[config.mk]
export PLATFORM = ihp-sg13g2
export DESIGN_NAME = alu_issue_stage
export DESIGN_NICKNAME = d
export VERILOG_FILES = /design/src/rtl/rv_alu_pkg.sv /design/src/rtl/alu_imm_gen.sv /design/src/rtl/alu_issue_stage.sv
export SDC_FILE = /design/constraint.sdc
export NUM_CORES = 1
export LEC_CHECK = 0
export BUFFER_PORTS_ARGS = -buffer_cell sg13g2_buf_2
export CAP_MARGIN = 5
export CORE_MARGIN = 20
export CORE_UTILIZATION = 30
export CTS_CLUSTER_SIZE = 6
export DETAILED_ROUTE_END_ITERATION = 16
export PLACE_DENSITY = 0.58
export SLEW_MARGIN = 30
export SYNTH_ARGS = -nofsm -noshare
export SYNTH_HDL_FRONTEND = slang
export SYNTH_SLANG_ARGS = --single-unit
[constraint.sdc]
create_clock -name clk -period 1.4 [get_ports clk]
set_input_delay 0 -clock clk [delete_from_list [all_inputs] [get_ports clk]]
set_output_delay 0 -clock clk [all_outputs]
set_load 0.02 [all_outputs]
[src/rtl/rv_alu_pkg.sv]
// Shared RV32I ALU-class encodings and the registered issue bundle type.
package rv_alu_pkg;

    localparam int P_XLEN       = 32;
    localparam int P_REG_ADDR_W = 5;

    localparam logic [6:0] OP_REG   = 7'b0110011;
    localparam logic [6:0] OP_IMM   = 7'b0010011;
    localparam logic [6:0] OP_LUI   = 7'b0110111;
    localparam logic [6:0] OP_AUIPC = 7'b0010111;

    localparam logic [6:0] F7_BASE = 7'b0000000;
    localparam logic [6:0] F7_ALT  = 7'b0100000;

    localparam logic [2:0] F3_ADD_SUB = 3'b000;
    localparam logic [2:0] F3_SLL     = 3'b001;
    localparam logic [2:0] F3_SLT     = 3'b010;
    localparam logic [2:0] F3_SLTU    = 3'b011;
    localparam logic [2:0] F3_XOR     = 3'b100;
    localparam logic [2:0] F3_SRL_SRA = 3'b101;
    localparam logic [2:0] F3_OR      = 3'b110;
    localparam logic [2:0] F3_AND     = 3'b111;

    typedef struct packed {
        logic [P_XLEN-1:0]       operand1;
        logic [P_XLEN-1:0]       operand2;
        logic [6:0]              funct7;
        logic [2:0]              funct3;
        logic [P_REG_ADDR_W-1:0] rd;
        logic                    reg_write;
        logic                    illegal;
    } alu_issue_t;

endpackage

[src/rtl/alu_imm_gen.sv]
// Immediate extraction for the ALU-class formats: I-type, shift amount and U-type.
module alu_imm_gen #(
    parameter int XLEN = 32
) (
    input  logic [XLEN-1:0] instr,
    output logic [XLEN-1:0] imm_i,
    output logic [XLEN-1:0] imm_shamt,
    output logic [XLEN-1:0] imm_u
);

    assign imm_i     = {{(XLEN-12){instr[31]}}, instr[31:20]};
    assign imm_shamt = {{(XLEN-5){1'b0}}, instr[24:20]};
    assign imm_u     = {instr[XLEN-1:12], 12'b0};

endmodule

[src/rtl/alu_issue_stage.sv]
// Decode/issue stage: decodes RV32I ALU ops, applies writeback bypass and
// holds the ALU input bundle in a valid/ready output register.
module alu_issue_stage
    import rv_alu_pkg::*;
#(
    parameter int XLEN       = 32,
    parameter int REG_ADDR_W = 5
) (
    input  logic                  clk,
    input  logic                  rst_n,
    input  logic                  flush,
    input  logic                  in_valid,
    output logic                  in_ready,
    input  logic [XLEN-1:0]       instr,
    input  logic [XLEN-1:0]       pc,
    input  logic [XLEN-1:0]       rs1_data,
    input  logic [XLEN-1:0]       rs2_data,
    input  logic                  wb_en,
    input  logic [REG_ADDR_W-1:0] wb_rd,
    input  logic [XLEN-1:0]       wb_data,
    output logic                  out_valid,
    input  logic                  out_ready,
    output logic [XLEN-1:0]       operand1,
    output logic [XLEN-1:0]       operand2,
    output logic [6:0]            funct7,
    output logic [2:0]            funct3,
    output logic [REG_ADDR_W-1:0] rd,
    output logic                  reg_write,
    output logic                  illegal
);

    logic                  r_valid;
    alu_issue_t            r_bundle;
    alu_issue_t            w_bundle;
    logic                  w_legal;
    logic                  w_capture;
    logic [6:0]            w_opcode;
    logic [6:0]            w_f7;
    logic [2:0]            w_f3;
    logic [REG_ADDR_W-1:0] w_rs1_idx;
    logic [REG_ADDR_W-1:0] w_rs2_idx;
    logic [XLEN-1:0]       w_rs1_val;
    logic [XLEN-1:0]       w_rs2_val;
    logic [XLEN-1:0]       w_imm_i;
    logic [XLEN-1:0]       w_imm_shamt;
    logic [XLEN-1:0]       w_imm_u;

    alu_imm_gen #(.XLEN(XLEN)) u_imm_gen (
        .instr     (instr),
        .imm_i     (w_imm_i),
        .imm_shamt (w_imm_shamt),
        .imm_u     (w_imm_u)
    );

    assign w_opcode  = instr[6:0];
    assign w_f3      = instr[14:12];
    assign w_f7      = instr[31:25];
    assign w_rs1_idx = instr[19:15];
    assign w_rs2_idx = instr[24:20];

    // x0 check first also covers the wb_rd != 0 bypass condition
    assign w_rs1_val = (w_rs1_idx == '0)                   ? '0      :
                       (wb_en && (wb_rd == w_rs1_idx))     ? wb_data : rs1_data;
    assign w_rs2_val = (w_rs2_idx == '0)                   ? '0      :
                       (wb_en && (wb_rd == w_rs2_idx))     ? wb_data : rs2_data;

    always_comb begin
        w_bundle    = '0;
        w_legal     = 1'b0;
        w_bundle.rd = instr[11:7];
        case (w_opcode)
            OP_REG: begin
                w_bundle.operand1 = w_rs1_val;
                w_bundle.operand2 = w_rs2_val;
                w_bundle.funct3   = w_f3;
                w_bundle.funct7   = w_f7;
                w_legal = (w_f7 == F7_BASE) ||
                          ((w_f7 == F7_ALT) && ((w_f3 == F3_ADD_SUB) || (w_f3 == F3_SRL_SRA)));
            end
            OP_IMM: begin
                w_bundle.operand1 = w_rs1_val;
                w_bundle.funct3   = w_f3;
                if ((w_f3 == F3_SLL) || (w_f3 == F3_SRL_SRA)) begin
                    w_bundle.operand2 = w_imm_shamt;
                    w_bundle.funct7   = w_f7;
                    w_legal = (w_f7 == F7_BASE) || ((w_f7 == F7_ALT) && (w_f3 == F3_SRL_SRA));
                end else begin
                    // upper immediate bits must not leak into funct7 (ADDI is never SUB)
                    w_bundle.operand2 = w_imm_i;
                    w_bundle.funct7   = F7_BASE;
                    w_legal = 1'b1;
                end
            end
            OP_LUI: begin
                w_bundle.operand2 = w_imm_u;
                w_legal = 1'b1;
            end
            OP_AUIPC: begin
                w_bundle.operand1 = pc;
                w_bundle.operand2 = w_imm_u;
                w_legal = 1'b1;
            end
            default: w_legal = 1'b0;
        endcase
        if (!w_legal) begin
            w_bundle.operand1 = '0;
            w_bundle.operand2 = '0;
            w_bundle.funct3   = '0;
            w_bundle.funct7   = '0;
        end
        w_bundle.illegal   = !w_legal;
        w_bundle.reg_write = w_legal && (w_bundle.rd != '0);
    end

    assign in_ready  = !r_valid || out_ready;
    assign w_capture = in_valid && in_ready;

    always_ff @(posedge clk or negedge rst_n) begin
        if (!rst_n) begin
            r_valid  <= 1'b0;
            r_bundle <= '0;
        end else if (flush) begin
            r_valid <= 1'b0;
        end else if (w_capture) begin
            r_valid  <= 1'b1;
            r_bundle <= w_bundle;
        end else if (out_ready) begin
            r_valid <= 1'b0;
        end
    end

    assign out_valid = r_valid;
    assign operand1  = r_bundle.operand1;
    assign operand2  = r_bundle.operand2;
    assign funct7    = r_bundle.funct7;
    assign funct3    = r_bundle.funct3;
    assign rd        = r_bundle.rd;
    assign reg_write = r_bundle.reg_write;
    assign illegal   = r_bundle.illegal;

endmodule

==> results.md, run 1 <==
* Setup_tns at 0 ps
* Clk_skew at 12.7 ps
* Peak VDD IR at 9.84 mV
* Vias per cell at 6.00
* Share of the synthesized area in the top cell type at 0.443
* Syn_area_per_cell at 15.4 um^2
* Fill count at 1522
* Top_reg_cell synth: dfrbpq_1
* Die ar. at 0.0430 mm^2
* Initial antenna violation count at 0
* Die boundary height at 207 um
* Warnings from Yosys at 1
* PwrDens at 446 mW/mm^2
* Static Leak at 0.939 uW
* Crit start category: input port
* Sw frac at 0.182
* Combinational power share at 0.135
* Pins over their fanout limit at 1
* Root Buffer: buf_8
* TritonCTS clock tree: done
* DP HPWL at 25.8 mm
* Area delta synth->final at 68.7%
* Failing checks: hold timing, fanout limit
* Max Slew Vio Count at 0
* DR WL/cell at 34.3 um
* Area of the multi-input gates at 0.00406 mm^2
* Share of cells above drive strength 1 at 0.295
* Dpl cells at 839
* Pre-CTS setup slack at 79.1 ps
* Latest clock arrival within the worst-skew pair at 310 ps
* Pin count of the biggest net entering global routing at 17
* Antenna-violating nets left at 0
* GR peak layer: Metal2
* Arrival time worst endpoint at 1500 ps
* Worst setup EP type: register
* Clock Sinks at 76
* Hold WC Path Type: in -> reg
* Leading area contributor after synthesis: dfrbpq_1
* Sequential area share after synthesis at 0.443
* Ant. Diodes at 0
* Die X at 207 um
* Count leader, synth: nand2_1
* Vias at 6056
* Fin util at 0.523
* P_sw at 1150 uW
* Vias in the first global route at 6257
* CTS H-tree depth at 4
* CP Class: in -> reg
* Fin Hold WS at -4.49 ps
* Post-route minimum period at 1320 ps
* Post-synth top cells: nand2_1 (103), dfrbpq_1 (76), a22oi_1 (56)
* Ports at 254
* First-pass GRT wire length at 48.6 mm
* Mapped Cells at 547
* Fin crit share at 0.944
* Status: finished with violations
* Crit-path max FO at 8
* Metal3 usage at 0.158
* Required @ worst endpoint at 1580 ps
* Gpl congestion at 0.595
* CTS Buffer Depth at 2
* Slew at the pin closest to its max-slew limit at 274 ps
* Worst-path clk slew at 30 ps
* Internal at 5180 uW
* Register area at 0.00372 mm^2
* Gr ovfl total at 0
* Final WS setup at 79.1 ps
* Inserted Clock Buffers at 17
* Drt drc at 0
* Maxcap violations at 0
* RSZ-0062 raised after global routing: no
* Nets at 1178
* Initial Util at 0.310
* First drt pass iteration count at 4
* Num rows at 43
* Fmax at 0.757 GHz
* Largest cells by area after synthesis: dfrbpq_1 (44%), nand2_1 (8.9%), a221oi_1 (7.3%)
* Synth Cell Area at 0.00841 mm^2
* PortBufs at 247
* Final hold vios at 1
* Final setup violation count at 0
* FF+latch count, synth at 76
* Tap Cells at 0
* Setup bufs post-CTS at 0
* Metal2 Use GR at 0.265
* Slew HR at 0.891
* Placeable Area at 0.0272 mm^2
* Seq pwr share at 0.474
* DR iter-0 viols at 379
* Final Non-Filler Cells at 1009
* Clock power frac at 0.391
* Synth cell types at 30
* Tot GR Track Use at 0.105
* GRT Metal4 Usage at 0.00856
* DRT Wirelength at 34.6 mm
==> power groups by stage <==
stage	Clock [uW]	Combinational, uW	Sequential, uW
2_1_floorplan	0	206	3050
3_3_place_gp	0	573	3030
3_5_place_dp	0	575	3030
4_1_cts	2500	831	3000
5_1_grt	2590	915	3000
6_report	2470	854	3000
==> routing by layer <==
layer,vias to the layer above,wire length [um]
Metal1,2983,-
Metal2,2855,18300
Metal3,218,14600
Metal5,-,0
Metal4,0,1650
==> cell usage in the layout (no fill, tap or decap), types with 4 or more instances in the layout <==
cell and count:
nand2b_1 5, xnor2_1 7, mux2_1 6, buf_4 7, a21o_1 22, a221oi_1 42
nand2_1 102, buf_2 265, nor2_1 4, and3_1 12, a21oi_1 29, xor2_1 4
tielo 6, dfrbpq_1 76, a22oi_1 56, nand3_1 21, buf_1 74, inv_1 16
nor4_1 7, buf_16 16, o21ai_1 46, dlygate4sd3_1 149, and2_1 16
==> kinds of logic (layout without fill, tap and decap cells) <==
kind of cell,count (synthesis),after routing,share of synthesized area
buf+inv,73,530,0.0751
flops,76,76,0.443
mux,6,6,0.0129
compound gates,195,195,0.259
other cells,1,6,0.000863
simple gates,185,185,0.190
xor+xnor,11,11,0.0190
==> per-stage QoR <==
| stage | instance area, um^2 | total power [uW] |
|---|---|---|
| final | 14200 | 6330 |
| after global routing | 14200 | 6510 |
| after CTS | 14100 | 6330 |
| after detailed placement | 11000 | 3600 |
| after global placement | 11000 | 3600 |
| after floorplan | 8450 | 3260 |
==> sequential cells by signal, summed over array words and instances, names as in the netlist <==
register,flops
funct3,3
funct7,1
illegal,1
operand1,32
operand2,32
out_valid,1
rd,5
reg_write,1
==> critical path: stages <==
cell and delay (ps):
dlygate4sd3_1 360, buf_2 120, xnor2_1 120, and4_1 240, buf_2 140, buf_1 160, nand3_1 130, a21o_1 140
a22oi_1 80
==> what timing repair did <==
action	in CTS	in global routing
endpoints found under the setup margin	0	30
hold endpoints to repair	78	2
hold buffers	147	2
resized for setup	0	3
==> final timing paths <==
check	from	cells past startpoint	slack, ps	endpoint
setup reg to reg	out_valid	7	170	operand1[2]
min in group asynchronous	rst_n	2	290	operand2[3]
max in group asynchronous	rst_n	5	500	operand1[14]
hold / removal	instr[22]	3	-4	operand2[22]
hold reg to reg	operand2[31]	2	280	operand2[31]
setup / recovery	instr[20]	9	80	operand2[22]
==> final cells by class <==
type	count	share of cell area
sequential	76	0.262
clock inverter	4	0.00153
inverter	12	0.00460
clock buffer	17	0.0528
timing repair buffer	497	0.389
tie	6	0.00307
multi-input combinational	397	0.286
No activity file was read; power rests on OpenSTA's default activity.
==> inputs of run 2 (changes only) <==
--- a/config.mk
+++ b/config.mk
@@ -5,13 +5,14 @@
 export SDC_FILE = /design/constraint.sdc
 export NUM_CORES = 1
 export LEC_CHECK = 0
+export ABC_AREA = 1
 export BUFFER_PORTS_ARGS = -buffer_cell sg13g2_buf_2
 export CAP_MARGIN = 5
 export CORE_MARGIN = 20
 export CORE_UTILIZATION = 30
 export CTS_CLUSTER_SIZE = 6
 export DETAILED_ROUTE_END_ITERATION = 16
-export PLACE_DENSITY = 0.58
+export PLACE_DENSITY = 0.56
 export SLEW_MARGIN = 30
 export SYNTH_ARGS = -nofsm -noshare
 export SYNTH_HDL_FRONTEND = slang
==> run 2 against run 1 <==
Effect of this change: the flow finishes with violations (fanout limit); synthesized cell count rose by 50%; final area fell by 0.79%; utilization fell by 7.0 points; power fell by 3.1%; critical path type unchanged; highest routed layer is now Metal5.
==> results.md, run 2 <==
* Status: finished with violations
* Failing checks: fanout limit
* CP peak stage delay at 370 ps
* Die boundary height at 219 um
* Most frequent cells in the layout: nand2_1 (358), buf_2 (257), nand3_1 (134)
* Warnings from Yosys at 1
* Total power at 6130 uW
* Inserted Clock Buffers at 17
* DR WL/cell at 28.7 um
* Share of the synthesized area in the top cell type at 0.386
* PortBufs at 247
* Post-route minimum period at 1340 ps
* Share of cells above drive strength 1 at 0.251
* Fmax at 0.746 GHz
* Combinational power share at 0.107
* Area delta synth->final at 46.0%
* DRT Metal2 WL at 17.1 mm
* Final WS setup at 59.1 ps
* Fin crit share at 0.958
* Setup bufs post-CTS at 0
* Final setup violation count at 0
* Maxcap violations at 0
* Ant. Diodes at 0
* Required @ worst endpoint at 1590 ps
* Worst setup EP type: register
* Internal at 5000 uW
* Final hold vios at 0
* Gr ovfl total at 0
* CTS Buffer Depth at 2
* Initial antenna violation count at 0
* Antenna-violating nets left at 0
* Drt drc at 0
* CTS H-tree depth at 4
* WL Metal4 at 824 um
* Root Buffer: buf_8
* CP dominant cell by count: nand2_1
* PwrDens at 435 mW/mm^2
* First drt pass iteration count at 6
* Mapped Cells at 821
* Arrival time worst endpoint at 1530 ps
* Top_reg_cell synth: dfrbpq_1
* Ports at 254
* TritonCTS clock tree: done
* Crit-path max FO at 8
* Tot GR Track Use at 0.0945
* DR iter-0 viols at 290
* Sw frac at 0.184
* P_sw at 1130 uW
* Setup_tns at 0 ps
* Gpl congestion at 0.582
* Placed Area at 0.0124 mm^2
* Leading area contributor after synthesis: dfrbpq_1
* Seq pwr share at 0.484
* Register area at 0.00372 mm^2
* Nets at 1371
* Slowest CP cell: dlygate4sd3_1
* Initial Util at 0.310
* Pins over their fanout limit at 1
* RSZ-0062 raised after global routing: no
* Post-route cell area at 0.0141 mm^2
* Slew HR at 0.878
* Slew at the pin closest to its max-slew limit at 305 ps
* Pre-CTS setup slack at 127 ps
* DRT Wirelength at 34.4 mm
* Hold WC Path Type: in -> reg
* Syn_area_per_cell at 11.7 um^2
* Clock Sinks at 76
* Clk_skew at 9.45 ps
* Die ar. at 0.0481 mm^2
* Vias at 6349
* Vias in the first global route at 6680
* Synth cell types at 27
* Tap Cells at 0
* Max Slew Vio Count at 0
* Die X at 219 um
* R2r setup slk at 250 ps
* Crit start category: input port
* Static Leak at 1.14 uW
* Num rows at 46
* Commonest non-fill, non-tap cell in the layout: nand2_1
* Vias per cell at 5.28
* DP HPWL at 28.7 mm
* First-pass GRT wire length at 49.4 mm
* Synth Cell Area at 0.00964 mm^2
* Peak VDD IR at 9.80 mV
* Count leader, synth: nand2_1
* Clock power frac at 0.408
* Sequential area share after synthesis at 0.386
* Fin util at 0.452
* Pin count of the biggest net entering global routing at 17
* Post-synth top cells: nand2_1 (359), nand3_1 (134), inv_1 (82)
* Placeable Area at 0.0311 mm^2
* Fill count at 2026
* Area of the multi-input gates at 0.00495 mm^2
* CP Class: in -> reg
* FF+latch count, synth at 76
* Largest cells by area after synthesis: dfrbpq_1 (39%), nand2_1 (27%), nand3_1 (13%)
* Metal3 routed WL at 16.5 mm
* Worst-path cell chain: dlygate4sd3_1 -> buf_2 -> inv_1 -> nand2_1 -> and3_2 -> buf_4 -> buf_2 -> nand2_1 -> nand2_1 -> dlygate4sd3_1 -> nand2_1 -> nand2_1
* Latest clock arrival within the worst-skew pair at 300 ps
* Worst-path clk slew at 30 ps
[run 2: changes by cell type after synthesis, moves of 15 or more]
cell / previous run / this run
a21o_1: 22 / 0
nand2b_1: 5 / 34
and2_1: 16 / 1
a21oi_1: 29 / 6
nand2_1: 103 / 359
a221oi_1: 42 / 0
o21ai_1: 46 / 1
a22oi_1: 56 / 20
inv_1: 12 / 82
nand3_1: 21 / 134
[run 2: layout make-up]
| cell class | count | share of cell area |
|---|---|---|
| multi-input cells | 605 | 0.351 |
| flip-flops and latches | 76 | 0.264 |
| clock inverters | 4 | 0.00155 |
| repair buffers | 412 | 0.294 |
| tie cells | 6 | 0.00309 |
| inverters | 82 | 0.0317 |
| clock buffers | 17 | 0.0532 |
[run 2: per-stage QoR]
step                      cells  hold WS [ps]
after floorplan             826          52.7
after global placement     1125           126
after detailed placement   1125           130
after CTS                  1202         0.771
after global routing       1202          20.6
final                      1202          11.2
[run 2: worst max-delay path, delay by kind of cell]
family / cells / cell delay (ps)
buffers and inverters: 6 / 1080
AND/OR/NAND/NOR: 6 / 440
[run 2: layer usage]
metal | vias up | GRT usage | share of wire
Metal5 | - | 0 | 0.00029
Metal4 | 2 | 0.00285 | 0.024
Metal2 | 2857 | 0.221 | 0.50
Metal3 | 123 | 0.161 | 0.48
Metal1 | 3367 | - | -
[run 2: repair_timing]
item,in CTS,in global routing
endpoints found under the setup margin,0,2
hold endpoints to repair,48,0
hold buffers,56,0
resized for setup,0,4
[run 2: worst paths after layout]
check | start | end | depth (start not counted)
max | instr[13] | operand2[6] | 12
min | rs2_data[10] | operand2[10] | 5
max reg2reg | out_valid | operand2[10] | 8
min reg2reg | operand1[13] | operand1[13] | 2
max in group asynchronous | rst_n | operand2[30] | 3
min in group asynchronous | rst_n | operand2[20] | 2
[run 2: power groups by stage]
stage / registers, uW / logic [uW] / clock network, uW
6_report: 2970 / 658 / 2500
3_5_place_dp: 3000 / 563 / 0
2_1_floorplan: 3010 / 206 / 0
3_3_place_gp: 2990 / 565 / 0
4_1_cts: 2970 / 656 / 2540
5_1_grt: 2970 / 716 / 2640
[run 2: logic make-up after synthesis]
family,count (synthesis),synth area share
buffers and inverters,139,0.100
muxes,2,0.00376
DFF,76,0.386
other,1,0.000753
and+or+nand+nor,567,0.466
xor gates and xnor gates,7,0.0105
AOI/OAI and AO/OA,29,0.0321
